--- src/rtl/usxgmii_rate_adapt_ctrl.sv ---
// USXGMII receive rate-adaptation controller: locks onto the word replication
// phase, forwards one copy per group and checks the remaining copies.
module usxgmii_rate_adapt_ctrl #(
    parameter int p_ERR_LIMIT     = 4,
    parameter int p_ALIGN_TIMEOUT = 4096,
    parameter int p_ERR_CNT_WIDTH = 16
) (
    input  logic                       i_usxgmii_clock,
    input  logic                       i_usxgmii_reset,
    input  logic                       i_link_up,
    input  logic [2:0]                 i_speed,
    input  logic [3:0]                 i_usxgmii_control,
    input  logic [31:0]                i_usxgmii_data,
    output logic                       o_usxgmii_valid,
    output logic [3:0]                 o_usxgmii_control,
    output logic [31:0]                o_usxgmii_data,
    output logic                       o_locked,
    output logic                       o_speed_invalid,
    output logic [p_ERR_CNT_WIDTH-1:0] o_rep_err_count
);

    localparam logic [1:0]  S_IDLE    = 2'd0;
    localparam logic [1:0]  S_ALIGN   = 2'd1;
    localparam logic [1:0]  S_RUN     = 2'd2;
    localparam logic [35:0] IDLE_WORD = {4'hF, 32'h0707_0707};
    localparam int          TO_W      = $clog2(p_ALIGN_TIMEOUT + 1);
    localparam logic [TO_W-1:0] TO_LAST  = TO_W'(p_ALIGN_TIMEOUT - 1);
    localparam logic [3:0]      ERR_LIM  = 4'(p_ERR_LIMIT);

    function automatic logic [9:0] rep_factor(input logic [2:0] speed);
        case (speed)
            3'd0:    rep_factor = 10'd1000;
            3'd1:    rep_factor = 10'd100;
            3'd2:    rep_factor = 10'd10;
            3'd3:    rep_factor = 10'd4;
            3'd4:    rep_factor = 10'd2;
            default: rep_factor = 10'd1;
        endcase
    endfunction

    logic [1:0]                 state_q, state_d;
    logic [2:0]                 speed_q;
    logic                       spd_inv_q;
    logic [35:0]                prev_q;
    logic [35:0]                cap_q, cap_d;
    logic [35:0]                out_q, out_d;
    logic                       valid_q, valid_d;
    logic [9:0]                 phase_q, phase_d;
    logic                       grp_err_q, grp_err_d;
    logic [3:0]                 err_grp_q, err_grp_d;
    logic [TO_W-1:0]            timeout_q, timeout_d;
    logic [p_ERR_CNT_WIDTH-1:0] rep_err_q, rep_err_d;

    logic [35:0] in_word;
    logic        speed_valid;
    logic        speed_change;
    logic [9:0]  last_phase;
    logic        mismatch;

    assign in_word      = {i_usxgmii_control, i_usxgmii_data};
    assign speed_valid  = (i_speed < 3'd6);
    assign speed_change = (speed_q != i_speed);
    assign last_phase   = rep_factor(speed_q) - 10'd1;
    assign mismatch     = (state_q == S_RUN) && (phase_q != 10'd0) && (in_word != cap_q);

    // NOTE: every next-state variable gets a default first so no path leaves it unassigned (no latches).
    always_comb begin
        state_d   = state_q;
        cap_d     = cap_q;
        out_d     = out_q;
        valid_d   = 1'b0;
        phase_d   = phase_q;
        grp_err_d = grp_err_q;
        err_grp_d = err_grp_q;
        timeout_d = timeout_q;
        rep_err_d = rep_err_q;

        if (!i_link_up || !speed_valid) begin
            state_d   = S_IDLE;
            phase_d   = 10'd0;
            timeout_d = '0;
            grp_err_d = 1'b0;
            err_grp_d = 4'd0;
        end else if (state_q != S_IDLE && speed_change) begin
            state_d   = S_ALIGN;
            phase_d   = 10'd0;
            timeout_d = '0;
            grp_err_d = 1'b0;
            err_grp_d = 4'd0;
        end else begin
            case (state_q)
                S_IDLE: begin
                    state_d   = (rep_factor(i_speed) == 10'd1) ? S_RUN : S_ALIGN;
                    phase_d   = 10'd0;
                    timeout_d = '0;
                end
                S_ALIGN: begin
                    // A word change (or the timeout) marks the start of a replication group.
                    if (in_word != prev_q || timeout_q == TO_LAST) begin
                        cap_d     = in_word;
                        out_d     = in_word;
                        valid_d   = 1'b1;
                        phase_d   = (last_phase == 10'd0) ? 10'd0 : 10'd1;
                        state_d   = S_RUN;
                        timeout_d = '0;
                        grp_err_d = 1'b0;
                    end else begin
                        timeout_d = timeout_q + 1'b1;
                    end
                end
                S_RUN: begin
                    phase_d = (phase_q == last_phase) ? 10'd0 : phase_q + 10'd1;
                    if (phase_q == 10'd0) begin
                        cap_d   = in_word;
                        out_d   = in_word;
                        valid_d = 1'b1;
                    end
                    if (mismatch && rep_err_q != '1)
                        rep_err_d = rep_err_q + 1'b1;
                    if (last_phase != 10'd0 && phase_q == last_phase) begin
                        grp_err_d = 1'b0;
                        if (grp_err_q || mismatch) begin
                            if (err_grp_q + 4'd1 >= ERR_LIM) begin
                                state_d   = S_ALIGN;
                                phase_d   = 10'd0;
                                err_grp_d = 4'd0;
                            end else begin
                                err_grp_d = err_grp_q + 4'd1;
                            end
                        end else begin
                            err_grp_d = 4'd0;
                        end
                    end else begin
                        grp_err_d = grp_err_q | mismatch;
                    end
                end
                default: state_d = S_IDLE;
            endcase
        end
    end

    // NOTE: sequential state uses non-blocking assignments so all registers update from pre-edge values.
    always_ff @(posedge i_usxgmii_clock) begin
        if (i_usxgmii_reset) begin
            state_q   <= S_IDLE;
            speed_q   <= 3'd0;
            spd_inv_q <= 1'b0;
            prev_q    <= IDLE_WORD;
            cap_q     <= IDLE_WORD;
            out_q     <= IDLE_WORD;
            valid_q   <= 1'b0;
            phase_q   <= 10'd0;
            grp_err_q <= 1'b0;
            err_grp_q <= 4'd0;
            timeout_q <= '0;
            rep_err_q <= '0;
        end else begin
            state_q   <= state_d;
            speed_q   <= i_speed;
            spd_inv_q <= !speed_valid;
            prev_q    <= in_word;
            cap_q     <= cap_d;
            out_q     <= out_d;
            valid_q   <= valid_d;
            phase_q   <= phase_d;
            grp_err_q <= grp_err_d;
            err_grp_q <= err_grp_d;
            timeout_q <= timeout_d;
            rep_err_q <= rep_err_d;
        end
    end

    assign o_usxgmii_valid   = valid_q;
    assign o_usxgmii_control = out_q[35:32];
    assign o_usxgmii_data    = out_q[31:0];
    assign o_locked          = (state_q == S_RUN);
    assign o_speed_invalid   = spd_inv_q;
    assign o_rep_err_count   = rep_err_q;

endmodule

--- config.mk ---
export PLATFORM = ihp-sg13g2
export DESIGN_NAME = usxgmii_rate_adapt_ctrl
export DESIGN_NICKNAME = d
export VERILOG_FILES = /design/src/rtl/usxgmii_rate_adapt_ctrl.sv
export SDC_FILE = /design/constraint.sdc
export NUM_CORES = 1
export LEC_CHECK = 0
export ABC_AREA = 1
export BUFFER_PORTS_ARGS = -buffer_cell sg13g2_buf_2
export CAP_MARGIN = 40
export CORE_MARGIN = 35
export CORE_UTILIZATION = 62
export DETAILED_ROUTE_END_ITERATION = 12
export PLACE_DENSITY_LB_ADDON = 0.3
export SYNTH_ARGS = -nofsm -noshare
export SYNTH_HDL_FRONTEND = slang
export SYNTH_SLANG_ARGS = --single-unit
--- constraint.sdc ---
create_clock -name i_usxgmii_clock -period 4.7 [get_ports i_usxgmii_clock]
set_clock_uncertainty 0.2 [all_clocks]
set_input_delay 0.47 -clock i_usxgmii_clock [delete_from_list [all_inputs] [get_ports i_usxgmii_clock]]
set_output_delay 0.47 -clock i_usxgmii_clock [all_outputs]
set_load 0.02 [all_outputs]
--- ihp-sg13g2_excerpts/config.mk ---
# Excerpt of ihp-sg13g2/config.mk
# A value set with ?= is a default, which the design's own settings replace.
export DONT_USE_CELLS += \
sg13g2_lgcp_1 \
sg13g2_sighold \
sg13g2_slgcp_1 \
sg13g2_dfrbp_2
export CORE_MARGIN ?= 17.5
export PLACE_DENSITY ?= 0.65
export MIN_ROUTING_LAYER    ?= Metal2
export MAX_ROUTING_LAYER    ?= Metal5
--- ihp-sg13g2_excerpts/tech.lef ---
# Excerpt of ihp-sg13g2/lef/sg13g2_tech.lef
LAYER Metal2
  TYPE ROUTING ;
  DIRECTION VERTICAL ;
  PITCH 0.48 ;
  WIDTH 0.20 ;
END Metal2
LAYER Metal3
  TYPE ROUTING ;
  DIRECTION HORIZONTAL ;
  PITCH 0.42 ;
  WIDTH 0.20 ;
END Metal3
LAYER Metal4
  TYPE ROUTING ;
  DIRECTION VERTICAL ;
  PITCH 0.48 ;
  WIDTH 0.20 ;
END Metal4
LAYER Metal5
  TYPE ROUTING ;
  DIRECTION HORIZONTAL ;
  PITCH 0.42 ;
  WIDTH 0.20 ;
END Metal5
# Excerpt of ihp-sg13g2/lef/sg13g2_stdcell.lef
SITE CoreSite
  CLASS CORE ;
  SIZE 0.48 BY 3.78 ;
END CoreSite
--- ihp-sg13g2_excerpts/setRC.tcl ---
# Excerpt of ihp-sg13g2/setRC.tcl
# kohm/um and pF/um, for estimates until the routed wires are extracted.
set_layer_rc -layer Metal2 -resistance 2.53519E-03 -capacitance 1.69121E-04
set_layer_rc -layer Metal3 -resistance 1.54329E-03 -capacitance 1.82832E-04
set_layer_rc -layer Metal4 -resistance 6.31424E-04 -capacitance 1.66454E-04
set_layer_rc -layer Metal5 -resistance 6.84051E-04 -capacitance 8.57431E-05
set_wire_rc -signal -resistance 2.07259E-03 -capacitance 1.73072E-04
set_wire_rc -clock -resistance 2.48603E-03 -capacitance 1.44812E-04
--- ihp-sg13g2_excerpts/cells.lib ---
/* An excerpt, not the whole library; the values are those that the flow read. It holds, for a
   selection of cell families, the type with the most instances after synthesis (run 1). It also
   covers part of the worst setup path after synthesis (run 1). Delay tables are given for some arcs
   of that path, cut to the rows and columns near its slews and loads. The other tables are samples,
   cut to their first index points. Other cells, attributes and tables are omitted. */
/* ihp-sg13g2/lib/sg13g2_stdcell_typ_1p20V_25C.lib */
library (sg13g2_stdcell_typ_1p20V_25C) {
  delay_model : table_lookup;
  capacitive_load_unit (1,pf);
  leakage_power_unit : "1pW";
  time_unit : "1ns";
  voltage_unit : "1V";
  input_threshold_pct_fall : 50;
  input_threshold_pct_rise : 50;
  nom_temperature : 25;
  nom_voltage : 1.2;
  output_threshold_pct_fall : 50;
  output_threshold_pct_rise : 50;
  slew_lower_threshold_pct_fall : 20;
  slew_lower_threshold_pct_rise : 20;
  slew_upper_threshold_pct_fall : 80;
  slew_upper_threshold_pct_rise : 80;
  operating_conditions (sg13g2_stdcell_typ_1p20V_25C) {
    process : 1;
    temperature : 25;
    voltage : 1.2;
  }
  power_lut_template (POWER_7x7ds1) {
    variable_1 : input_transition_time;
    variable_2 : total_output_net_capacitance;
  }
  lu_table_template (TIMING_DELAY_7x7ds1) {
    variable_1 : input_net_transition;
    variable_2 : total_output_net_capacitance;
  }
  power_lut_template (passive_POWER_7x1ds1) {
    variable_1 : input_transition_time;
  }
  cell (sg13g2_a21oi_1) {
    area : 9.072;
    cell_leakage_power : 114.477;
    pin (Y) {
      direction : "output";
      function : "!((A1*A2)+B1)";
      timing () {
        related_pin : "A1";
        timing_sense : negative_unate;
        timing_type : combinational;
        cell_rise (TIMING_DELAY_7x7ds1) {
          index_1 ("0.0186, 0.0966");
          index_2 ("0.001, 0.0234, 0.039");
          values ( \
            "0.0469102, 0.178703, 0.268736", \
            "0.0726478, 0.211162, 0.301619" \
          );
        }
      }
      internal_power () {
        related_pin : "B1";
        rise_power (POWER_7x7ds1) {
          index_1 ("0.0186, 0.0966, 0.174");
          index_2 ("0.001, 0.0234, 0.039");
          values ( \
            "0.00220478, 0.00264468, 0.0026041", \
            "0.00214634, 0.00240001, 0.00244723", \
            "0.00229774, 0.00232475, 0.00238325" \
          );
        }
      }
    }
    pin (A1) {
      direction : "input";
      capacitance : 0.00301392;
    }
    pin (A2) {
      direction : "input";
      capacitance : 0.00304949;
    }
    pin (B1) {
      direction : "input";
      capacitance : 0.00287829;
    }
  }
  cell (sg13g2_dfrbpq_1) {
    area : 48.9888;
    cell_leakage_power : 510.516;
    pin (Q) {
      direction : "output";
      function : "IQ";
    }
    pin (CLK) {
      direction : "input";
      capacitance : 0.00276968;
      internal_power () {
        rise_power (passive_POWER_7x1ds1) {
          index_1 ("0.0186, 0.0966, 0.174");
          values ( \
            "0.0110468, 0.0106605, 0.0106869" \
          );
        }
      }
    }
    pin (D) {
      direction : "input";
      capacitance : 0.00141962;
    }
    pin (RESET_B) {
      direction : "input";
      capacitance : 0.00508666;
    }
    ff (IQ,IQN) {
      clear : "RESET_B'";
      clocked_on : "CLK";
      next_state : "D";
    }
  }
  cell (sg13g2_inv_1) {
    area : 5.4432;
    cell_leakage_power : 63.0032;
    pin (Y) {
      direction : "output";
      function : "!(A)";
    }
    pin (A) {
      direction : "input";
      capacitance : 0.00286745;
    }
  }
  cell (sg13g2_inv_8) {
    area : 18.144;
    pin (Y) {
      direction : "output";
      function : "!(A)";
      timing () {
        related_pin : "A";
        timing_sense : negative_unate;
        timing_type : combinational;
        cell_fall (TIMING_DELAY_7x7ds1) {
          index_1 ("0.0186, 0.0966");
          index_2 ("0.001, 0.1872");
          values ( \
            "0.0159371, 0.0723144", \
            "0.0310848, 0.117886" \
          );
        }
      }
    }
    pin (A) {
      direction : "input";
      capacitance : 0.0224507;
    }
  }
  cell (sg13g2_nand2_1) {
    area : 7.2576;
    cell_leakage_power : 81.2456;
    pin (Y) {
      direction : "output";
      function : "!(A*B)";
    }
    pin (A) {
      direction : "input";
      capacitance : 0.00288593;
    }
    pin (B) {
      direction : "input";
      capacitance : 0.00297812;
    }
  }
  cell (sg13g2_nand2_2) {
    area : 10.8864;
    pin (Y) {
      direction : "output";
      function : "!(A*B)";
      timing () {
        related_pin : "A";
        timing_sense : negative_unate;
        timing_type : combinational;
        cell_rise (TIMING_DELAY_7x7ds1) {
          index_1 ("0.0186, 0.0966");
          index_2 ("0.001, 0.0468");
          values ( \
            "0.0204448, 0.0866931", \
            "0.0389719, 0.129352" \
          );
        }
      }
    }
    pin (A) {
      direction : "input";
      capacitance : 0.00559162;
    }
    pin (B) {
      direction : "input";
      capacitance : 0.00571313;
    }
  }
  cell (sg13g2_nor4_1) {
    area : 10.8864;
    pin (Y) {
      direction : "output";
      function : "!(A+B+C+D)";
      timing () {
        related_pin : "A";
        timing_sense : negative_unate;
        timing_type : combinational;
        cell_rise (TIMING_DELAY_7x7ds1) {
          index_1 ("0.0186, 0.0966");
          index_2 ("0.001, 0.0234");
          values ( \
            "0.11587, 0.382602", \
            "0.141161, 0.408673" \
          );
        }
      }
    }
    pin (A) {
      direction : "input";
      capacitance : 0.00298675;
    }
    pin (B) {
      direction : "input";
      capacitance : 0.003003;
    }
    pin (C) {
      direction : "input";
      capacitance : 0.00297233;
    }
    pin (D) {
      direction : "input";
      capacitance : 0.00283259;
    }
  }
}
== Cells and area after synthesis (run 1), for the excerpt's cell types ==
{| class="wikitable"
|+ Instances and area
! library cell !! number !! area (µm²)
|-
| dfrbpq_1 || 121 || 5927.6
|-
| inv_1 || 84 || 457.2
|-
| a21oi_1 || 79 || 716.7
|-
| nand2_1 || 78 || 566.1
|-
| nand2_2 || 3 || 32.7
|-
| inv_8 || 1 || 18.1
|-
| nor4_1 || 1 || 10.9
|-
| other types (23) || 349 || 3634.2
|-
| total || 716 || 11363.5
|}

== Slew, load and delay along the worst setup path after synthesis (run 1) ==
Ideal clock, no wire load.

* Path kind: input -> register
* Input arrival: 0.4700 ns

{| class="wikitable"
|+ Arc by arc
! library cell !! arc !! transitions !! slew at the input (ns) !! fanout !! load capacitance (pF) !! cell delay (ns)
|-
| xor2_1 || A->X || fall->fall || 0.0000 || 1 || 0.0030 || 0.0863
|-
| nor4_1 || A->Y || fall->rise || 0.0416 || 1 || 0.0029 || 0.1463
|-
| nand2_1 || A->Y || rise->fall || 0.1138 || 1 || 0.0031 || 0.0667
|-
| nor2_1 || A->Y || fall->rise || 0.0475 || 1 || 0.0029 || 0.0622
|-
| nand3_1 || A->Y || rise->fall || 0.0537 || 3 || 0.0072 || 0.0949
|-
| nor2_1 || B->Y || fall->rise || 0.0883 || 3 || 0.0118 || 0.1251
|-
| nand2_2 || B->Y || rise->fall || 0.1228 || 4 || 0.0170 || 0.1034
|-
| nand2_2 || A->Y || fall->rise || 0.0715 || 1 || 0.0039 || 0.0382
|-
| buf_4 || A->X || rise->rise || 0.0288 || 5 || 0.0480 || 0.1148
|-
| inv_8 || A->Y || rise->fall || 0.0640 || 5 || 0.0314 || 0.0368
|-
| buf_8 || A->X || fall->fall || 0.0257 || 10 || 0.0311 || 0.0770
|-
| a21oi_1 || A1->Y || fall->rise || 0.0274 || 1 || 0.0033 || 0.0634
|-
| o21ai_1 || B1->Y || rise->fall || 0.0668 || 1 || 0.0014 || 0.0454
|}

* Arrival time: 1.5304 ns
* Required time: 4.3782 ns
* Slack: 2.8478 ns

==> run_results.csv, run 1 <==
group,metric,value,unit
outcome,status,"finished, violations left",
outcome,violations,"fanout limit",
detailed_routing,dr.first_iter.drc_count,394,
place,placed_cells,939,
floorplanning,dieArea,42200,sq um
place,placed_area,13000,sq um
power,p_switching,0.422,mW
grt,use_metal2,21.5,%
layout,multi_input_area,4650,sq um
clocking,post-cts-setup-buffer-count,0,
layout,syn2layout_area_growth,22.6,%
detailed_routing,metal2Wirelength,14.6,mm
synthesis,synth_seq_area_share,52.2,%
synthesis,synthesis.area,11400,sq um
worst_setup_path,crit_fanout,8,
place,port_buffers,96,
synthesis,ys_seq_elements,121,
synthesis,ys.warnings.count,1,
power,combPwrFrac,6.7,%
clocking,clk_latency,0.43,ns
power,p_sw_share,17.6,%
clocking,numCtsBuffers,49,
sta,drv_fanout,1,
sta,finalSetupTns,0,ns
detailed_routing,routed_wl,24.6,mm
flow_run,cap_violations,0,
grt,antenna_found_initial,0,
sta,tightestPinTransition,0.307,ns
power,peakVddDrop,3.42,mV
synthesis,yosysTopAreaCell,"dfrbpq_1",
clocking,clk_path_buf_depth,3,
worst_setup_path,cp.arrival,2.76,ns
worst_setup_path,cp.required,4.80,ns
synthesis,syn_area_per_cell,15.9,sq um
clocking,cts.reportedPaths.clkPinSlew,0.04,ns
detailed_routing,vias,5466,
layout,fill_cells,723,
hold_path,hp-class,"primary input to flip-flop",
place,dp_hpwl,19.1,mm
synthesis,netlist_instances,716,
floorplanning,io_pins,97,
floorplanning,well_tap_count,0,
floorplanning,core.rowCount,35,
layout,design_area,13900,sq um
sta,rsz0062_at_grt,"no",
layout,final_nets,1032,
sta,period_minus_slack,2.67,ns
layout,diodes,0,
floorplanning,die_y,205,um
synthesis,synth_area_leaders,"dfrbpq_1 (52%), a21oi_1 (6.3%), xnor2_1 (5.4%), nand2_1 (5.0%), xor2_1 (4.7%)",
detailed_routing,wl_metal4,1.00,mm
clocking,cts-resized-gates,0,
synthesis,synthDominantCellAreaShare,52.2,%
sta,fmax,375,MHz
clocking,cts_tree,"built",
detailed_routing,vias_per_cell,5.49,
detailed_routing,wl_per_cell,24.7,um
power,p_per_area,172,nW/um^2
clocking,cts_hold_buf,0,
layout,instances_no_fill,995,
layout,drive_above_1_share,15.5,%
detailed_routing,final_antenna_net_count,0,
power,p_leak,335,nW
worst_setup_path,r2r_slack,2.03,ns
clocking,cts.sinks,121,
floorplanning,core-area,17800,sq um
worst_setup_path,startpoint_type,"flip-flop",
grt,top_usage_layer,"Metal2",
grt,grt_util_all_layers,7.63,%
detailed_routing,drt-pass1-iter-count,5,
place,globalplace.congestion,0.524,
power,internal_power,1.97,mW
sta,maxSlewHeadroom,87.8,%
detailed_routing,wl_metal3,9.04,mm
grt,grt_max_degree,17,
clocking,cts_root_buffer,"buf_4",
worst_setup_path,critPathKind,"flip-flop to flip-flop",
sta,hold_viol_final,0,
power,p_clk_share,34.2,%
floorplanning,initial_core_util,63.7,%
synthesis,synthDistinctLibCells,30,
sta,slew_viol_final,0,
power,pwr-share-seq,59.2,%
detailed_routing,drc,0,
grt,grt_overflow_total,0,
grt,grt_use_metal4,0.320,%
layout,seqCellArea,5930,sq um
grt,grt_pass1_vias,5310,
grt,use_metal3,10.0,%
clocking,cts_htree_levels,5,
grt,grt_pass1_wl,36.9,mm
worst_setup_path,crit_path_end_kind,"flip-flop",
sta,setup_viol,0,
sta,period_share,56.7,%
floorplanning,die_x,205,um
stage by stage:
step / hold slack [ns] / power (mW) / util [%] / worst slack (ns)
final: 0.0301 / 2.40 / 78.1 / 2.03
after global routing: 0.000641 / 2.47 / 78.1 / 1.77
after CTS: 0.0141 / 2.40 / 78.1 / 2.03
after detailed placement: 0.0881 / 1.59 / 73.1 / 1.96
after global placement: 0.0691 / 1.58 / 73.1 / 2.10
after floorplan: 0.0538 / 1.53 / - / 2.85
cell families (layout without fill, tap and decap cells):
logic type / count (synthesis) / after routing / share of synthesized area (%)
buffers and inverters: 110 / 269 / 6.83
xor gates and xnor gates: 79 / 79 / 10.1
AOI/OAI and AO/OA: 131 / 131 / 10.6
and+or+nand+nor: 274 / 274 / 20.3
DFF: 121 / 121 / 52.2
other: 1 / 121 / 0.0639
placed cells by master, fill, tap and decap left out, types with 38 or more instances in the layout:
cell type | Yosys | routed
a21oi_1 | 79 | 79
nand2_1 | 78 | 78
inv_1 | 84 | 91
tiehi | 1 | 121
xnor2_1 | 42 | 42
dfrbpq_1 | 121 | 121
o21ai_1 | 48 | 48
nor2_1 | 55 | 55
buf_2 | 1 | 96
nand3_1 | 38 | 38
final timing paths:
kind | depth (start not counted) | start | end
max | 15 | timeout_q[0]$_SDFFE_PP0P_ | out_q[33]$_SDFFE_PP1P_
min | 2 | i_usxgmii_data[19] | prev_q[19]$_SDFF_PP0_
min reg2reg | 2 | timeout_q[12]$_SDFFE_PP0P_ | timeout_q[12]$_SDFFE_PP0P_
max reg2reg | 15 | timeout_q[0]$_SDFFE_PP0P_ | out_q[33]$_SDFFE_PP1P_
registers in the layout (all words and copies together), names as in the netlist:
register,flops
prev_q,36
out_q,36
o_speed_invalid,1
o_usxgmii_valid,1
state_q,2
o_rep_err_count,16
grp_err_q,1
phase_q,10
speed_q,3
err_grp_q,2
timeout_q,13
layer usage:
layer   part of all wire [%]  vias to the layer above
Metal5                 0.020                        -
Metal4                   4.1                        2
Metal3                    37                      174
Metal2                    59                     2455
Metal1                     -                     2835
power groups by stage:
stage	combinational, mW	sequential, mW	clock, mW
global route	0.176	1.42	0.871
CTS	0.158	1.42	0.819
floorplan	0.0917	1.44	0
finish	0.160	1.42	0.819
global placement	0.151	1.43	0
detailed placement	0.156	1.43	0
area by class of cell:
class / count / share of cell area, %
Clock buffer: 49 / 6.15
Clock inverter: 7 / 0.274
Inverter: 86 / 3.46
Multi-Input combinational cell: 484 / 33.4
Sequential cell: 121 / 42.5
Tie cell: 121 / 6.30
Timing Repair Buffer: 127 / 7.87
cells in the mapped netlist (all sizes together):
master,number
dfrbpq,121
inv,86
nand2,81
a21oi,79
nor2,56
o21ai,48
xnor2,42
nand3,38
xor2,37
nor2b,29
nand2b,25
buf,24
nor3,24
nand4,8
nand3b,6
and2,4
a21o,3
or2,2
a22oi,1
nor4,1
tiehi,1
worst max-delay path, stage by stage (launching register included):
cell      delay, ns
dfrbpq_1       0.22
nand3_1        0.16
nor2b_2        0.10
nand2_2        0.08
nor2b_2        0.09
nand3_1        0.20
nor3_2         0.18
nand4_1        0.24
nand2_2        0.13
nand2_2        0.19
inv_8          0.06
buf_1          0.14
buf_1          0.18
buf_1          0.20
a21oi_1        0.10
o21ai_1        0.06
No activity file was read; power rests on OpenSTA's default activity.
==> run 2: changes to the inputs <==
Settings changed: CORE_UTILIZATION 62 to 57.
Clock period 4.7 ns to 2.75 ns, I/O delays scaled along.
==> run 2 against run 1 <==
The run still ends with fanout limit unresolved. Design area grew 10%. Cell count increased by 4.9%. Largest cell class unchanged. Maximum frequency increased by 10%. Critical endpoint is now out_q[6]$_SDFFE_PP0P_. Critical path depth fell by 1. Total power rose by 120%. Worst hold slack improved by 0.049 ns. Flip-flop and latch count stayed put. Die area is 5.7% higher.
==> run_results.csv, run 2 (same netlist as run 1, synthesis figures left out) <==
group,metric,value,unit
place,port_buffers,96,
hold_path,hp-class,"flip-flop to flip-flop",
detailed_routing,routed_wl,26.0,mm
floorplanning,die_y,211,um
sta,tightestPinTransition,0.297,ns
sta,fmax,413,MHz
grt,use_metal2,21.2,%
grt,grt_overflow_total,0,
clocking,cts.reportedPaths.clkPinSlew,0.02,ns
floorplanning,core-area,19200,sq um
outcome,violations,"fanout limit",
worst_setup_path,timing.rr.end,"out_q[6]$_SDFFE_PP0P_",
floorplanning,core.rowCount,36,
grt,grt_pass1_vias,5558,
power,peakVddDrop,6.94,mV
layout,layout_common_cells,"dfrbpq_1 (121), tiehi (121), buf_2 (96)",
clocking,cts_root_buffer,"buf_8",
clocking,cts_tree,"built",
grt,grt_pass1_wl,39.3,mm
power,p_per_area,338,nW/um^2
hold_path,min_from,"timeout_q[12]$_SDFFE_PP0P_",
worst_setup_path,r2r_slack,0.33,ns
detailed_routing,metal2Wirelength,15.4,mm
grt,grt_max_degree,17,
sta,period_share,88.1,%
layout,fill_cells,723,
worst_setup_path,cp.required,2.78,ns
worst_setup_path,critPathKind,"flip-flop to flip-flop",
sta,hold_ws,0.0789,ns
hold_path,whs_path_depth,2,
flow_run,cap_violations,0,
place,globalplace.congestion,0.524,
layout,drive_above_1_share,14.8,%
hold_path,hold_end,"timeout_q[12]$_SDFFE_PP0P_",
floorplanning,dieArea,44600,sq um
grt,top_usage_layer,"Metal2",
grt,use_metal3,10.3,%
worst_setup_path,startpoint_type,"flip-flop",
sta,maxSlewHeadroom,88.2,%
detailed_routing,vias,5685,
detailed_routing,dr.first_iter.drc_count,406,
worst_setup_path,crit_fanout,8,
clocking,cts-resized-gates,0,
power,p_sw_share,17.5,%
clocking,post-cts-setup-buffer-count,0,
detailed_routing,wl_metal3,9.54,mm
sta,slew_viol_final,0,
sta,rsz0062_at_grt,"no",
detailed_routing,vias_per_cell,5.45,
detailed_routing,wl_per_cell,24.9,um
worst_setup_path,r2r_cells,14,
floorplanning,die_x,211,um
layout,diodes,0,
clocking,clk_path_buf_depth,3,
power,combPwrFrac,6.2,%
power,pwr-share-seq,46.9,%
detailed_routing,wl_metal4,1.01,mm
sta,finalSetupTns,0,ns
outcome,status,"finished, violations left",
power,p_clk_share,46.9,%
worst_setup_path,cp.arrival,2.46,ns
detailed_routing,drc,0,
worst_setup_path,crit_path_end_kind,"flip-flop",
layout,syn2layout_area_growth,34.9,%
detailed_routing,drt-pass1-iter-count,5,
clocking,cts_htree_levels,5,
clocking,cts.sinks,121,
worst_setup_path,reg2reg_from,"timeout_q[1]$_SDFFE_PP0P_",
power,internal_power,4.27,mW
floorplanning,initial_core_util,59.2,%
power,p_switching,0.904,mW
sta,hold_viol_final,0,
place,dp_hpwl,18.2,mm
grt,antenna_found_initial,0,
power,p_leak,368,nW
grt,grt_use_metal4,0.0865,%
sta,drv_fanout,1,
clocking,numCtsBuffers,49,
sta,period_minus_slack,2.42,ns
sta,setup_viol,0,
layout,final_nets,1081,
grt,grt_util_all_layers,7.62,%
detailed_routing,final_antenna_net_count,0,
clocking,cts_hold_buf,43,
floorplanning,io_pins,97,
clocking,clk_latency,0.36,ns
floorplanning,well_tap_count,0,
[run 2: cell types whose count changed in the layout (fill, tap and decap cells not counted), sizes merged]
cell         before  now
buf             176  182
dlygate4sd3       0   43
[run 2: how the worst max path moves through the flow]
stage                              startpoint                endpoint  slack (ns)
global route        timeout_q[1]$_SDFFE_PP0P_   out_q[6]$_SDFFE_PP0P_        0.14
detailed placement          i_usxgmii_data[7]  out_q[20]$_SDFFE_PP0P_        0.44
global placement            i_usxgmii_data[7]  out_q[23]$_SDFFE_PP0P_        0.51
floorplan           timeout_q[1]$_SDFFE_PP0P_  out_q[26]$_SDFFE_PP1P_        0.95
CTS                 timeout_q[1]$_SDFFE_PP0P_  out_q[23]$_SDFFE_PP0P_        0.41
finish              timeout_q[1]$_SDFFE_PP0P_   out_q[6]$_SDFFE_PP0P_        0.33
[run 2: per-stage QoR]
stage | utilization (%) | power, mW | instances | cell area [sq um] | worst slack [ns]
final | 79.8 | 5.18 | 1044 | 15300 | 0.328
after global placement | 68.1 | 2.71 | 945 | 13100 | 0.510
after CTS | 79.8 | 5.17 | 1044 | 15300 | 0.414
after global routing | 79.8 | 5.30 | 1044 | 15300 | 0.137
after detailed placement | 68.1 | 2.71 | 945 | 13100 | 0.437
after floorplan | - | 2.61 | 836 | 12200 | 0.949
[run 2: layer usage]
| layer | vias up | part of all wire, % |
|---|---|---|
| Metal3 | 191 | 37 |
| Metal4 | 7 | 3.9 |
| Metal1 | 2932 | - |
| Metal2 | 2555 | 59 |
| Metal5 | - | 0.15 |
[run 2: cell type report]
cell class	instances	area, sq um	area share [%]
Clock buffer	49	1500	9.82
Clock inverter	7	38.1	0.249
Inverter	86	483	3.15
Multi-Input combinational cell	484	4650	30.4
Sequential cell	121	5930	38.7
Tie cell	121	878	5.73
Timing Repair Buffer	176	1840	12.0
[run 2: critical path, stage by stage, from the launching register on]
cell and delay, ns:
dfrbpq_1 0.21, nand3_1 0.16, nor2b_2 0.10, nand2_2 0.08
nor2b_2 0.08, nand3_1 0.19, nor3_2 0.18, nand4_1 0.25
nand2_2 0.13, nand2_2 0.12, buf_1 0.18, buf_1 0.13
buf_1 0.13, o21ai_1 0.10, a21oi_1 0.05
[run 2: power groups by stage]
| stage | Clock [mW] | Combinational [mW] | Sequential [mW] |
|---|---|---|---|
| after floorplan | 0 | 0.157 | 2.45 |
| after global placement | 0 | 0.262 | 2.44 |
| after detailed placement | 0 | 0.267 | 2.45 |
| after CTS | 2.43 | 0.310 | 2.43 |
| after global routing | 2.52 | 0.348 | 2.43 |
| final | 2.43 | 0.319 | 2.43 |
==> run 3: changes to the inputs <==
Settings changed: PLACE_DENSITY from default to 0.82, PLACE_DENSITY_LB_ADDON 0.3 to default.
==> run 3 against run 2 <==
The flow still finishes with violations (fanout limit). Critical path type is now primary input to flip-flop. Worst hold slack improved by 0.0079 ns. Global-route usage about the same. Flip-flop and latch count unchanged. Cell count is 0.29% lower. Non-clock buffer count shrank 3. Design area is 0.26% lower.
==> run_results.csv, run 3 (same netlist as run 1, synthesis figures left out) <==
group,metric,value,unit
outcome,status,"finished, violations left",
outcome,violations,"fanout limit",
worst_setup_path,slowest_stage,"dlygate4sd3_1",
power,p_switching,0.899,mW
power,p_per_area,338,nW/um^2
detailed_routing,wl_metal3,9.35,mm
worst_setup_path,startpoint_type,"primary input",
power,combPwrFrac,6.1,%
layout,seqCellArea,5930,sq um
sta,hold_viol_final,0,
floorplanning,die_x,211,um
detailed_routing,dr.first_iter.drc_count,394,
floorplanning,die_y,211,um
sta,period_minus_slack,2.46,ns
hold_path,hp-class,"flip-flop to flip-flop",
layout,fill_cells,732,
grt,grt_max_degree,17,
place,dp_hpwl,18.3,mm
grt,grt_pass1_vias,5638,
worst_setup_path,crit_path_end_kind,"flip-flop",
flow_run,cap_violations,0,
clocking,cts.reportedPaths.clkPinSlew,0.02,ns
clocking,numCtsBuffers,49,
grt,grt_util_all_layers,7.60,%
detailed_routing,vias_per_cell,5.38,
detailed_routing,vias,5598,
detailed_routing,routed_wl,25.7,mm
sta,tightestPinTransition,0.294,ns
sta,drv_fanout,1,
layout,syn2layout_area_growth,34.5,%
clocking,cts_root_buffer,"buf_8",
detailed_routing,drc,0,
worst_setup_path,slowest_delay,0.37,ns
clocking,clk_path_buf_depth,3,
clocking,cts_htree_levels,5,
worst_setup_path,critPathKind,"primary input to flip-flop",
sta,rsz0062_at_grt,"no",
sta,fmax,407,MHz
clocking,clk_latency,0.37,ns
detailed_routing,wl_per_cell,24.7,um
place,port_buffers,96,
floorplanning,initial_core_util,59.2,%
floorplanning,well_tap_count,0,
sta,slew_viol_final,0,
sta,setup_viol,0,
worst_setup_path,cp.required,2.78,ns
power,pwr-share-seq,47.0,%
sta,period_share,89.3,%
power,p_leak,371,nW
power,p_clk_share,46.9,%
grt,grt_overflow_total,0,
layout,diodes,0,
worst_setup_path,cpMostUsedCell,"nor2_1",
detailed_routing,metal2Wirelength,15.0,mm
detailed_routing,drt-pass1-iter-count,5,
power,p_sw_share,17.4,%
detailed_routing,final_antenna_net_count,0,
layout,layout_common_cells,"dfrbpq_1 (121), tiehi (121), buf_2 (96)",
worst_setup_path,crit_fanout,8,
power,peakVddDrop,4.68,mV
worst_setup_path,path_cells,"dlygate4sd3_1 -> buf_2 -> xnor2_1 -> nand2_1 -> nor2_1 -> nand4_1 -> nor2_1 -> nand3_1 -> nor2_1 -> nand2_2 -> nand2_2 -> buf_1 -> buf_1 -> o21ai_1 -> a21oi_1",
grt,antenna_found_initial,0,
sta,finalSetupTns,0,ns
floorplanning,dieArea,44600,sq um
clocking,cts.sinks,121,
layout,final_nets,1078,
floorplanning,core-area,19200,sq um
layout,drive_above_1_share,14.8,%
power,internal_power,4.27,mW
place,globalplace.congestion,0.527,
power,total_power,5.17,mW
sta,maxSlewHeadroom,88.3,%
clocking,cts_tree,"built",
detailed_routing,wl_metal4,1.38,mm
sta,hold_ws,0.0868,ns
grt,grt_pass1_wl,39.0,mm
worst_setup_path,cp.arrival,2.49,ns
clocking,post-cts-setup-buffer-count,0,
floorplanning,io_pins,97,
layout,multi_input_area,4650,sq um
floorplanning,core.rowCount,36,
run 3: area by class of cell:
class / instances / area share (%)
tie: 121 / 5.75
timing repair buffer: 173 / 11.8
multi-input combinational: 484 / 30.4
sequential: 121 / 38.8
clock buffer: 49 / 9.84
clock inverter: 7 / 0.249
inverter: 86 / 3.16
run 3: metal layers:
layer	vias up	GRT usage (%)	part of all wire (%)
Metal1	2931	-	-
Metal2	2493	20.9	58
Metal3	174	10.2	36
Metal4	0	0.490	5.4
Metal5	-	0	0
run 3: worst max-delay path: cells and delay by family:
kind	cells	cell delay [ns]
and+or+nand+nor	8	1.03
buffers and inverters	4	0.87
AOI/OAI and AO/OA	2	0.17
xor gates and xnor gates	1	0.13
run 3: repair_timing:
| action | 4_1_cts | 5_1_grt |
|---|---|---|
| hold buffers | 41 | 0 |
| resized for setup | 0 | 0 |
| hold endpoints to repair | 78 | 0 |
| endpoints found under the setup margin | 0 | 0 |
run 3: per-stage QoR:
stage / instance area [sq um] / setup slack (ns) / util, % / std cells
floorplan: 12200 / 0.949 / - / 836
global placement: 13100 / 0.573 / 68.1 / 944
detailed placement: 13100 / 0.448 / 68.1 / 944
CTS: 15300 / 0.386 / 79.6 / 1041
global route: 15300 / 0.0853 / 79.6 / 1041
finish: 15300 / 0.294 / 79.6 / 1041
run 3: power by group through the flow:
stage / registers [mW] / logic, mW / clock network (mW)
2_1_floorplan: 2.45 / 0.157 / 0
3_3_place_gp: 2.44 / 0.260 / 0
3_5_place_dp: 2.44 / 0.265 / 0
4_1_cts: 2.43 / 0.306 / 2.43
5_1_grt: 2.43 / 0.345 / 2.53
6_report: 2.43 / 0.314 / 2.43
run 3: worst paths after layout:
path / start / endpoint / slack (ns) / cells past startpoint
max: i_usxgmii_data[19] / out_q[6]$_SDFFE_PP0P_ / 0.29 / 15
min reg2reg: timeout_q[12]$_SDFFE_PP0P_ / timeout_q[12]$_SDFFE_PP0P_ / 0.09 / 2
max reg2reg: timeout_q[1]$_SDFFE_PP0P_ / out_q[6]$_SDFFE_PP0P_ / 0.49 / 13
min: timeout_q[12]$_SDFFE_PP0P_ / timeout_q[12]$_SDFFE_PP0P_ / 0.09 / 2
